### src/rtl/gpr_wb_arbiter.sv
// Register-file write-port scheduler: pipeline writeback has priority, long-latency
// results wait in a small FIFO; a per-register scoreboard stalls decode on pending results.
module gpr_wb_arbiter #(
  parameter int unsigned BUF_DEPTH    = 2,
  parameter int unsigned STARVE_LIMIT = 4
) (
  input  logic        clock,
  input  logic        reset,
  input  logic        wb_valid,
  input  logic [4:0]  wb_num,
  input  logic [31:0] wb_data,
  input  logic        llu_issue,
  input  logic [4:0]  llu_issue_num,
  input  logic        llu_valid,
  input  logic [4:0]  llu_num,
  input  logic [31:0] llu_data,
  output logic        llu_ready,
  input  logic [4:0]  rs,
  input  logic [4:0]  rt,
  input  logic [4:0]  rd_chk,
  output logic        stall,
  output logic        reg_write,
  output logic [4:0]  num_write,
  output logic [31:0] data_write,
  output logic [31:0] busy_mask
);

  localparam int unsigned PtrW = (BUF_DEPTH > 1) ? $clog2(BUF_DEPTH) : 1;
  localparam int unsigned CntW = PtrW + 1;
  localparam int unsigned AgeW = $clog2(STARVE_LIMIT + 1);

  logic [4:0]      buf_num  [BUF_DEPTH];
  logic [31:0]     buf_data [BUF_DEPTH];
  logic [PtrW-1:0] wr_ptr_q, rd_ptr_q;
  logic [CntW-1:0] count_q;
  logic [AgeW-1:0] age_q, age_d;
  logic [31:0]     busy_q, busy_d;

  logic        empty, full, push, pop, pipe_grant, starve;
  logic [4:0]  head_num;
  logic [31:0] head_data;

  assign empty      = (count_q == '0);
  assign full       = (count_q == CntW'(BUF_DEPTH));
  assign head_num   = buf_num[rd_ptr_q];
  assign head_data  = buf_data[rd_ptr_q];
  assign pipe_grant = wb_valid && (wb_num != 5'd0);
  assign llu_ready  = !full && !reset;
  assign push       = llu_valid && llu_ready;
  assign pop        = !reset && !pipe_grant && !empty;
  assign starve     = (age_q >= AgeW'(STARVE_LIMIT));
  assign busy_mask  = busy_q;
  assign stall      = !reset && (busy_q[rs] || busy_q[rt] || busy_q[rd_chk] || starve);

  always_comb begin
    reg_write  = 1'b0;
    num_write  = 5'd0;
    data_write = 32'd0;
    if (!reset) begin
      if (pipe_grant) begin
        reg_write  = 1'b1;
        num_write  = wb_num;
        data_write = wb_data;
      end else if (!empty) begin
        // A result for r0 is still popped, just never written.
        reg_write  = (head_num != 5'd0);
        num_write  = head_num;
        data_write = head_data;
      end
    end
  end

  always_comb begin
    busy_d = busy_q;
    if (pop && head_num != 5'd0) busy_d[head_num] = 1'b0;
    // A new issue to the same register overrides the clear.
    if (llu_issue && llu_issue_num != 5'd0) busy_d[llu_issue_num] = 1'b1;
    busy_d[0] = 1'b0;
  end

  always_comb begin
    age_d = age_q;
    if (empty || pop) age_d = '0;
    else if (!starve) age_d = age_q + AgeW'(1);
  end

  always_ff @(posedge clock) begin
    if (reset) begin
      wr_ptr_q <= '0;
      rd_ptr_q <= '0;
      count_q  <= '0;
      age_q    <= '0;
      busy_q   <= '0;
    end else begin
      if (push) wr_ptr_q <= wr_ptr_q + PtrW'(1);
      if (pop)  rd_ptr_q <= rd_ptr_q + PtrW'(1);
      case ({push, pop})
        2'b10:   count_q <= count_q + CntW'(1);
        2'b01:   count_q <= count_q - CntW'(1);
        default: count_q <= count_q;
      endcase
      age_q  <= age_d;
      busy_q <= busy_d;
    end
  end

  always_ff @(posedge clock) begin
    if (push) begin
      buf_num[wr_ptr_q]  <= llu_num;
      buf_data[wr_ptr_q] <= llu_data;
    end
  end

endmodule

### config.mk
export PLATFORM = ihp-sg13g2
export DESIGN_NAME = gpr_wb_arbiter
export DESIGN_NICKNAME = d
export VERILOG_FILES = /design/src/rtl/gpr_wb_arbiter.sv
export SDC_FILE = /design/constraint.sdc
export NUM_CORES = 1
export LEC_CHECK = 0
export BUFFER_PORTS_ARGS = -buffer_cell sg13g2_buf_2
export CAP_MARGIN = 20
export CORE_UTILIZATION = 35
export CTS_CLUSTER_DIAMETER = 40
export DETAILED_ROUTE_END_ITERATION = 6
export HOLD_SLACK_MARGIN = 0.03
export PLACE_DENSITY_LB_ADDON = 0.2
export SLEW_MARGIN = 5
export SYNTH_ARGS = -nofsm -noshare
export SYNTH_HDL_FRONTEND = slang
export SYNTH_SLANG_ARGS = --single-unit
### constraint.sdc
create_clock -name clock -period 0.95 [get_ports clock]
set_input_delay 0.0475 -clock clock [delete_from_list [all_inputs] [get_ports clock]]
set_output_delay 0.0475 -clock clock [all_outputs]
set_load 0.01 [all_outputs]
Yosys cells after proc, flatten, opt, wreduce, memory -nomap -nowiden
Memory sizes are Yosys's and may differ from the RTL's. A register that Yosys moved wholly into a read port is not among the register bits. Index checks and enable logic that the tools add are counted.

Register bits: 39. RAM bits: 74. Logic and storage cells: 79. Memories kept: 2.

Memory list: buf_data (words 2, bits a word 32, rd ports 1, clocked after memory_dff 1, write ports 1, line 33) `logic [31:0] buf_data [BUF_DEPTH];`; buf_num (words 2, bits a word 5, rd ports 1, clocked after memory_dff 1, write ports 1, line 32) `logic [4:0] buf_num [BUF_DEPTH];`.

$add $sub $neg: 5. $lt $le $gt $ge: 8. Eq/ne operators: 3. Mux-type cells: 28. Bitwise logic cells: 3. Reduce and logical (&&, ||, !) cells: 24.

Operators with widths (number): 32-bit two-way mux (5); 32-bit bitwise AND (1); 32-bit NOT (1); 32-bit bitwise OR (1); 5-bit by 6-bit less-than comparator with 1-bit output, second input constant (5); 1-bit binary-select mux with 5-bit select (3); 5-bit two-way mux (3); 5-bit nonzero test (3); 1-bit two-way mux (14); 1-bit demux with 5-bit select (2); 5-bit by 1-bit >= comparator with 1-bit output, second input constant (2); 1-bit logical AND (10); 2-bit == test, second input constant (2); 1-bit zero test (4); 1-bit logical OR (4); 2-bit case mux with 2 select lines (1); 3-bit by 1-bit adder with 3-bit output, second input constant (1); 3-bit >= comparator, second input constant (1); 1-bit adder, second input constant (2); 2-bit by 1-bit adder with 2-bit output, second input constant (1); 2-bit by 1-bit == test with 1-bit output, second input constant (1); 2-bit zero test (1); 2-bit nonzero test (1); 2-bit OR reduction (1); 2-bit by 1-bit subtractor with 2-bit output, second input constant (1).

Logic depth before layout (Yosys ltp)
Gate-level depths: netlist (run 1).

Depth in word-level cells: 9. Mapped depth: 9.

Worst setup path before layout (run 1)
No wires, ideal clock.

Path type: register to register. From: register count_q[0]. To: memory buf_num[0][0]. Arrival: 1016 ps. Slack: -188 ps. Stages on the path, launching flop included: 8. Path buffers: 2. Cell sequence: dfrbpq_1 > inv_1 > a21oi_1 > nand2_1 > nor2_1 > buf_4 > buf_4 > mux2_1.

Word-level cells in the longest chain between the ends: 6.

RTL lines: from (decl) (line 35) `logic [CntW-1:0] count_q;`; from (signal assigned) (line 98) `2'b10: count_q <= count_q + CntW'(1);`; from (signal assigned) (line 99) `2'b01: count_q <= count_q - CntW'(1);`; from (signal assigned) (line 100) `default: count_q <= count_q;`; 2-bit == test (line 44) `assign full = (count_q == CntW'(BUF_DEPTH));`; 1-bit zero test (line 48) `assign llu_ready = !full && !reset;`; 1-bit logical AND (line 48); net llu_ready (line 17) `output logic llu_ready,`; 1-bit logical AND (line 49) `assign push = llu_valid && llu_ready;`; 1-bit two-way mux (line 108) `if (push) begin`; 1-bit two-way mux (not written as such) (line 109) `buf_num[wr_ptr_q] <= llu_num;`; to (decl) (line 32).

The timed path passes the listed nets, and every way through them passes these cells.

Worst setup path after layout (run 1)
From: register busy_q[20] (netlist: busy_mask[20]). To: output port stall.

Word-level cells in the longest chain between the ends: 6. Elaborated cells between the ends (all ways): 10. Those cells by class: mux (6); reduce/logical (4).

RTL lines: from (decl) (line 37) `logic [31:0] busy_q, busy_d;`; from (signal assigned) (line 103) `busy_q <= busy_d;`; 1-bit binary-select mux with 5-bit select (line 53) `assign stall = !reset && (busy_q[rs] || busy_q[rt] || busy_q[rd_chk] || starve);`; 1-bit two-way mux (not written as such) (line 53); 1-bit logical OR (line 53); 1-bit logical OR (*) (2 in series) (line 53); 1-bit logical AND (*) (line 53); to (decl) (line 21) `output logic stall,`.

Mark *: on every way between the ends. The rest lies on a longest branch, timed or not. The select of a mux whose other input is x is not followed.

==> results of run 1 <==
==> logic make-up after synthesis <==
| group | after synthesis |
|---|---|
| and+or+nand+nor | 197 |
| muxes | 137 |
| AOI/OAI and AO/OA | 126 |
| DFF | 113 |
| buffers and inverters | 61 |
| xor gates and xnor gates | 3 |
| other | 2 |
==> stage by stage <==
step	hold slack, ps	utilization (%)	TNS [ps]	total power [mW]
2_1_floorplan	177	-	-1600	9.34
3_3_place_gp	215	46.7	-19220	10.2
3_5_place_dp	214	46.7	-20390	10.2
4_1_cts	39.9	55.6	-20940	17.5
5_1_grt	69.9	57.3	-32330	18.3
6_report	67.9	57.3	-20900	17.6
==> placed cells by master, fill, tap and decap left out, drive strengths merged, types with 3 or more instances in the layout <==
master	synthesis	layout
a21o	4	4
a21oi	79	79
a221oi	3	3
and2	3	3
buf	53	423
dfrbpq	113	113
dlygate4sd3	0	44
inv	8	23
mux2	118	118
mux4	19	19
nand2	73	73
nand2b	9	9
nand3	14	14
nand3b	3	3
nand4	7	7
nor2	51	51
nor2b	14	14
nor3	11	11
nor4	5	5
o21ai	40	40
or2	4	4
tiehi	1	113
==> cell type report <==
cell class | count | area share (%)
clock inverter | 15 | 0.429
timing repair buffer | 418 | 26.1
tie | 114 | 4.35
multi-input combinational | 463 | 31.8
clock buffer | 49 | 7.91
sequential | 113 | 29.2
inverter | 8 | 0.248
==> power groups by stage <==
stage / clock network [mW] / registers, mW / logic (mW)
final: 6.96 / 7.93 / 2.74
after global routing: 7.32 / 8.01 / 2.96
after CTS: 7.05 / 7.93 / 2.55
after detailed placement: 0 / 7.97 / 2.21
after global placement: 0 / 7.95 / 2.20
after floorplan: 0 / 7.85 / 1.49
==> sequential cells by signal (all words and copies together), names as in the netlist, named ones only <==
name / count
buf_data: 64
busy_mask: 31
buf_num: 10
age_q: 3
count_q: 2
rd_ptr_q: 1
wr_ptr_q: 1
==> per-layer routing <==
metal / wire length, um / global-route usage (%) / vias up / share of wire, %
Metal2: 16000 / 20.7 / 2796 / 55
Metal5: 0 / 0 / - / 0
Metal3: 12600 / 12.7 / 93 / 43
Metal4: 647 / 0 / 0 / 2.2
Metal1: - / - / 3335 / -
==> final timing paths <==
path,cells after the start,to,from,slack [ps]
hold reg to reg,2,age_q[0]$_SDFFE_PP0N_,age_q[0]$_SDFFE_PP0N_,310
setup reg to reg,9,busy_mask[30]$_SDFF_PP0_,register,-280
setup / recovery,7,stall,busy_mask[20]$_SDFF_PP0_,-520
hold / removal,5,busy_mask[9]$_SDFF_PP0_,llu_issue,70
==> cells in the mapped netlist (8+ instances only) <==
library cell,n
mux2_1,118
dfrbpq_1,113
a21oi_1,79
nand2_1,73
nor2_1,50
o21ai_1,40
buf_1,31
mux4_1,19
nand3_1,14
nor2b_1,14
buf_2,12
nor3_1,11
buf_4,10
nand2b_1,9
inv_1,8
==> timing repair <==
action	CTS	global route
setup endpoints to repair	141	148
pin swaps	64	68
hold buffers	44	0
setup buffers	21	10
resized for setup	75	72
endpoints found under the hold margin	99	0
==> worst reg2reg max path, stage by stage, from the launching register on <==
cell	delay, ps
dfrbpq_2	200
buf_8	90
buf_16	70
buf_16	70
mux2_1	140
buf_2	100
nand4_1	120
buf_4	130
o21ai_1	110
a21oi_1	80
==> results.cfg, run 1 <==
[grt]
grt_use_total_pct = 8.13
grt_first_pass_wirelength_um = 44700
via_count_of_the_first_global_routing_pass = 6506
grt_start_max_net_pins = 17
grt_overflow_total = 0
grt_antenna_before_repair = 0

[detailed_routing]
drc = 0
number_of_antenna_violating_nets_in_the_routed_design = 0
number_of_vias_per_cell_after_detailed_routing = 5.27
routed_wl_um = 29300
routed_wire_length_per_instance_um = 24.8
drt_pass1_iterations = 4
detailroute.via_count = 6224
drt_first_iter_violations = 231

[run_status]
violations = max-fanout violations, negative setup slack
status = complete, but fails checks

[sta]
min_period_ps = 1470
max_freq_mhz = 679
drv_fanout = 1
finalSetupViolCount = 111
hold_viol = 0
max-slew-margin-rel_pct = 86.5
timing.final.crit_share_pct = 155
postLayoutSetupSlackWorst_ps = -522
unrepaired_setup_endpoints_after_global_routing = true
finClkSkew_ps = 5.12
timing_max_transition_violations_final = 0
timing_worst_slew_pin_value_ps = 339

[clock_tree]
cts_made_buffers = 49
cts-root-buf = buf_8
tritoncts = done
clk_pin_slew_worst_paths_ps = 20
cts.path.max_buffers = 3
total_number_of_h_tree_levels = 5
insertion_delay_ps = 360
clkSinkCount = 113

[final_layout]
n_fill_cell = 1757
fin_area_um2 = 19000
layout.nets = 1266
multi_input_combinational_cell_area_um2 = 6040
regArea_um2 = 5550
post_route_cells_drive_above_1_share_pct = 32.6
num_antenna_cells = 0
flow.area_growth_from_synthesis_pct = 61.6
final_cell_count_no_fill = 1180

[critical_path]
timing.setup.critical_path_class = reg2out
cpLargestDelayFamily = simple AND/OR/NAND/NOR gates
critical_path_required_ps = 900
critical_path.cell_chain = mux4_1 > mux2_1 > nand3b_1 > nand4_1 > nor4_2 > a21oi_2 > buf_2
cp_num_buf_inv = 1
cpPeakStageDelay_ps = 210
cp_data_arrival_time_ps = 1420
cp_slowest_cell = mux4_1
critical_path.endpoint_type = output pin
critical_path.startpoint_type = register
cp_max_fo = 3

[synth]
synthDominantCellAreaShare_pct = 47.0
syn_avg_cell_area_um2 = 18.4
synth.largest_area_cell = dfrbpq_1
largest_family_of_logic_cells_by_synthesized_area = multiplexers
yosys_register_bits = 113
netlist_area_um2 = 11800
synth_simple_gate_area_share_pct = 13.7
post_synth_num_cell_types = 29
muxShareOfSynthArea_pct = 24.3
synth_flop_cell = dfrbpq_1
postSynthCellCount = 639
synth.yosys.warnings = 1
synth-compound-area-share_pct = 9.98
leading_post_synthesis_cells_by_cell_area = dfrbpq_1 (47%), mux2_1 (18%), mux4_1 (6.2%)
synthXorXnorAreaFrac_pct = 0.370
seq_area_frac_synth_pct = 47.0

[power_and_ir_drop]
switching_share_pct = 18.8
switchingPower_mw = 3.31
internal-power_mw = 14.3
ir_drop_mv = 8.58
pwr_density_cell_nw_per_um2 = 927
share_seq_of_total_power_pct = 45.0
share_clk_of_total_power_pct = 39.5
power.combinational.fraction_pct = 15.5
p_leak_nw = 1060

[placed_design]
placed_cells_incl_taps = 1047
buffer_ports.inserted = 169
dpl-instance-area_um2 = 15500
finalWeightedCongestion = 0.564
pre_cts_slack_ps = -310
dp_hpwl_um = 22700

[min_path]
worst_min_delay_path_category = in2reg

[flow_run]
cap_violations = 0

[floorplan]
row_count = 48
die_h_um = 218
io_pins = 171
initial_core_util_pct = 35.5
n_tap_cell = 0
dieWidth_um = 218
core_region_area_um2 = 33200
dieArea_um2 = 47700
No activity file was read; power rests on OpenSTA's default activity.
==> run 2, diff against run 1 <==
- SETUP_SLACK_MARGIN: not set -> 0.1
==> run 2 against run 1 <==
Compared with the run above: the run still ends with max-fanout violations, negative setup slack unresolved; cell count increased by 2.9%; critical path depth unchanged; die area unchanged; clock power increased by 0.6%; routed wire length increased by 7.4%; count of clock-buffer cells in the layout unchanged; utilization increased by 4.0 points; clock skew increased by 5.3 ps; total power increased by 1.8%; global-route usage increased by 0.38 points; highest routed layer unchanged.
==> results.cfg, run 2 (synthesized netlist as in run 1, its figures left out) <==
[sta]
setup_tns_final_ps = -33390
unrepaired_setup_endpoints_after_global_routing = true
timing_worst_slew_pin_value_ps = 306
max-slew-margin-rel_pct = 87.8
finClkSkew_ps = 10.4
max_freq_mhz = 704
timing.final.crit_share_pct = 150
hold_viol = 0
min_period_ps = 1420
whs_ps = 74.2
postLayoutSetupSlackWorst_ps = -471
drv_fanout = 1
timing_max_transition_violations_final = 0
finalSetupViolCount = 143

[critical_path]
cp_max_fo = 4
timing.reg2reg.worst_path_depth = 9
critical_path_depth = 7
cpLargestDelayFamily = multiplexers
cp_slowest_cell = dfrbpq_2
critical_path.cell_chain = mux4_1 > mux2_1 > nand3b_1 > nand4_1 > nor4_2 > a21oi_2 > buf_2
cp_num_buf_inv = 1
critical_path.startpoint_type = register
timing.setup.critical_path_class = reg2out
cp_data_arrival_time_ps = 1370
r2r_slack_ps = -460
cpPeakStageDelay_ps = 200
critical_path_required_ps = 900
critical_path.endpoint_type = output pin

[min_path]
hold_depth = 5
worst_min_delay_path_category = in2reg

[detailed_routing]
drt_pass1_iterations = 4
detailroute.via_count = 6496
routed_wire_length_per_instance_um = 25.9
drt_first_iter_violations = 248
number_of_vias_per_cell_after_detailed_routing = 5.35
number_of_antenna_violating_nets_in_the_routed_design = 0
drc = 0
routed_wl_um = 31400

[floorplan]
core_region_area_um2 = 33200
dieWidth_um = 218
dieArea_um2 = 47700
n_tap_cell = 0
initial_core_util_pct = 35.5
row_count = 48
die_h_um = 218
io_pins = 171

[power_and_ir_drop]
ir_drop_mv = 9.17
total_power_mw = 17.9
p_leak_nw = 1020
pwr_density_cell_nw_per_um2 = 881

[final_layout]
flow.area_growth_from_synthesis_pct = 73.0
num_antenna_cells = 0
largest_register = buf_data
n_fill_cell = 1665
mostFrequentLayoutCells = buf_2 (184), buf_1 (123), mux2_1 (118), tiehi (113), buf_8 (93)
layout.core_utilization_pct = 61.4
number_of_flip_flops_under_the_largest_register_name = 64
layout.nets = 1300
final_common_cell = buf_2
post_route_cells_drive_above_1_share_pct = 38.1

[grt]
grt_start_max_net_pins = 17
via_count_of_the_first_global_routing_pass = 6794
grt_use_total_pct = 8.51
grt_first_pass_wirelength_um = 46600
grt_antenna_before_repair = 0
grt_overflow_total = 0

[clock_tree]
insertion_delay_ps = 370
tritoncts = done
clk_pin_slew_worst_paths_ps = 20
cts-root-buf = buf_8
total_number_of_h_tree_levels = 5
cts_made_buffers = 49
clkSinkCount = 113
cts.path.max_buffers = 3

[placed_design]
buffer_ports.inserted = 169
dp_hpwl_um = 23100
finalWeightedCongestion = 0.558

[flow_run]
cap_violations = 0

[run_status]
violations = max-fanout violations, negative setup slack
status = complete, but fails checks
## run 2: stage by stage
step	setup WS (ps)	instances	area, um2
finish	-471	1214	20400
global route	-577	1214	20400
CTS	-559	1195	19300
detailed placement	-397	1059	15600
global placement	-256	1058	15600
floorplan	-44.3	751	12900
## run 2: path summary, 6_finish.rpt
kind,from,endpoint
hold / removal,llu_issue,busy_mask[24]$_SDFF_PP0_
hold reg to reg,buf_data[1][21]$_DFFE_PP_,buf_data[1][21]$_DFFE_PP_
setup / recovery,busy_mask[17]$_SDFF_PP0_,stall
setup reg to reg,register,busy_mask[23]$_SDFF_PP0_
## run 2: area by class of cell
| class | instances | area, um2 | share of cell area, % |
|---|---|---|---|
| timing repair buffer | 452 | 6190 | 30.4 |
| multi-input combinational | 463 | 6110 | 30.0 |
| sequential | 113 | 5600 | 27.5 |
| clock buffer | 49 | 1500 | 7.39 |
| tie | 114 | 827 | 4.06 |
| clock inverter | 15 | 81.6 | 0.401 |
| inverter | 8 | 52.6 | 0.258 |
## run 2: power breakdown
group          internal, mW  switching (mW)
clock                  5.03            1.97
combinational          1.87            1.13
sequential             7.61           0.327
total                  14.5            3.43
## run 2: what timing repair did
| item | CTS | global route |
|---|---|---|
| setup endpoints to repair | 169 | 180 |
| endpoints found under the hold margin | 103 | 0 |
| hold buffers | 44 | 0 |
| gates resized for setup | 173 | 88 |
| setup buffers | 28 | 19 |
| pin swaps | 80 | 31 |
## run 2: worst reg2reg max path: stages, from the launching register on
cell      delay (ps)
dfrbpq_2         220
buf_8            100
buf_16            70
mux2_1           160
nand3_1          130
buf_2            120
nand2b_1         140
buf_8            120
o21ai_1          120
a21oi_1           80
## run 2: per-layer routing
metal   GRT usage, %  routed length [um]  vias to the layer above
Metal4        0.0554                 668                        0
Metal3          13.1               13200                      111
Metal2          21.9               17600                     2977
Metal1             -                   -                     3408
Metal5             0                   0                        -
==> run 3, diff against run 2 <==
- PLACE_DENSITY_LB_ADDON: 0.2 -> not set
==> run 3 against run 2 <==
Compared with the run above: the flow still finishes with violations (max-fanout violations, negative setup slack); final area decreased by 3.6%; critical path depth unchanged; clock power about the same; cell count decreased by 1.5%; routed wire length decreased by 1.2%; non-clock buffer count decreased by 18; flip-flop and latch count unchanged; fmax decreased by 0.69%; register-to-register slack improved by 20 ps; worst setup slack got worse by 9.9 ps; critical path type unchanged; largest cell class is now multi-input gates; largest power group unchanged.
==> results.cfg, run 3 (synthesized netlist as in run 1, its figures left out) <==
[final_layout]
fin_area_um2 = 19600
post_route_cells_drive_above_1_share_pct = 36.9
layout.core_utilization_pct = 59.1
n_fill_cell = 1649
layout.nets = 1282
flow.area_growth_from_synthesis_pct = 66.7
largest_register = buf_data
number_of_flip_flops_under_the_largest_register_name = 64
final_common_cell = buf_2
num_antenna_cells = 0
mostFrequentLayoutCells = buf_2 (201), mux2_1 (118), buf_1 (116), tiehi (113), dfrbpq_1 (84)

[sta]
min_period_ps = 1430
max-slew-margin-rel_pct = 88.3
timing_worst_slew_pin_value_ps = 292
timing_max_transition_violations_final = 0
max_freq_mhz = 699
finalSetupViolCount = 146
timing.final.crit_share_pct = 151
drv_fanout = 1
unrepaired_setup_endpoints_after_global_routing = true
setup_tns_final_ps = -33220
postLayoutSetupSlackWorst_ps = -481
finClkSkew_ps = 5.89
hold_viol = 0
whs_ps = 65.8

[power_and_ir_drop]
p_leak_nw = 1050
pwr_density_cell_nw_per_um2 = 907
ir_drop_mv = 15.6

[grt]
grt_antenna_before_repair = 0
grt_overflow_total = 0
grt_start_max_net_pins = 17
grt_first_pass_wirelength_um = 46500
grt_use_total_pct = 8.46
via_count_of_the_first_global_routing_pass = 6701

[clock_tree]
clkSinkCount = 113
clk_pin_slew_worst_paths_ps = 20
insertion_delay_ps = 370
cts_made_buffers = 49
total_number_of_h_tree_levels = 5
cts.path.max_buffers = 3
tritoncts = done
cts-root-buf = buf_8

[placed_design]
dp_hpwl_um = 22600
dpl-instance-area_um2 = 15400
finalWeightedCongestion = 0.562
pre_cts_slack_ps = -307
buffer_ports.inserted = 169

[floorplan]
io_pins = 171
die_h_um = 218
initial_core_util_pct = 35.5
dieArea_um2 = 47700
n_tap_cell = 0
core_region_area_um2 = 33200
row_count = 48
dieWidth_um = 218

[critical_path]
cp_slowest_cell = dfrbpq_2
timing.setup.critical_path_class = reg2out
cpPeakStageDelay_ps = 190
critical_path.startpoint_type = register
critical_path_required_ps = 900
critical_path.endpoint_type = output pin
critical_path.cell_chain = mux2_1 > a221oi_1 > or4_1 > nand4_1 > nor3_1 > a21oi_1 > buf_2
cp_max_fo = 4
cp_data_arrival_time_ps = 1380

[detailed_routing]
drt_first_iter_violations = 293
drc = 0
number_of_vias_per_cell_after_detailed_routing = 5.47
metal3_length_um = 12500
routed_wire_length_per_instance_um = 26.0
number_of_antenna_violating_nets_in_the_routed_design = 0
metal4RoutedLength_um = 1500
wl_metal2_um = 17100
highest_layer = Metal5
drt_pass1_iterations = 4
routed_wl_um = 31000
detailroute.via_count = 6546

[min_path]
worst_min_delay_path_category = in2reg

[run_status]
status = complete, but fails checks
violations = max-fanout violations, negative setup slack

[flow_run]
cap_violations = 0
==> run 3: layout make-up <==
class / count / area [um2] / area share (%)
multi-input cells: 463 / 6090 / 31.0
flip-flops and latches: 113 / 5590 / 28.5
repair buffers: 434 / 5480 / 28.0
clock buffers: 49 / 1500 / 7.67
tie cells: 114 / 827 / 4.22
clock inverters: 15 / 81.6 / 0.416
inverters: 8 / 47.2 / 0.240
==> run 3: final timing paths <==
path	start	endpoint	slack [ps]	depth (start not counted)
setup / recovery	busy_mask[6]$_SDFF_PP0_	stall	-480	7
hold reg to reg	age_q[0]$_SDFFE_PP0N_	age_q[0]$_SDFFE_PP0N_	310	2
setup reg to reg	register	busy_mask[10]$_SDFF_PP0_	-440	11
hold / removal	llu_issue	busy_mask[9]$_SDFF_PP0_	70	5
==> run 3: worst max-delay path, delay by kind of cell (launching register included) <==
kind            cells  cell delay, ps
compound gates      2             260
buf+inv             1             100
flops               1             190
mux                 1             120
simple gates        3             340
==> run 3: report_power, final <==
part	switching, mW	internal, mW	total [mW]
Clock	1.96	5.03	6.98
Sequential	0.325	7.60	7.93
Combinational	1.11	1.76	2.88
==> run 3: metal layers <==
| layer | vias up | global-route usage (%) |
|---|---|---|
| Metal1 | 3359 | - |
| Metal2 | 3011 | 21.8 |
| Metal3 | 174 | 12.5 |
| Metal4 | 2 | 0.628 |
| Metal5 | - | 0 |
==> run 3: stage by stage <==
stage / total power, mW / std cells
2_1_floorplan: 9.35 / 751
3_3_place_gp: 10.1 / 1043
3_5_place_dp: 10.2 / 1043
4_1_cts: 17.6 / 1178
5_1_grt: 18.4 / 1196
6_report: 17.8 / 1196
==> run 3: repair_timing <==
| action | 4_1_cts | 5_1_grt |
|---|---|---|
| hold endpoints to repair | 98 | 4 |
| resized for setup | 151 | 82 |
| pin swaps | 76 | 59 |
| cloned | 0 | 0 |
| setup buffers | 31 | 17 |
| endpoints found under the setup margin | 163 | 175 |
| hold buffers | 40 | 1 |
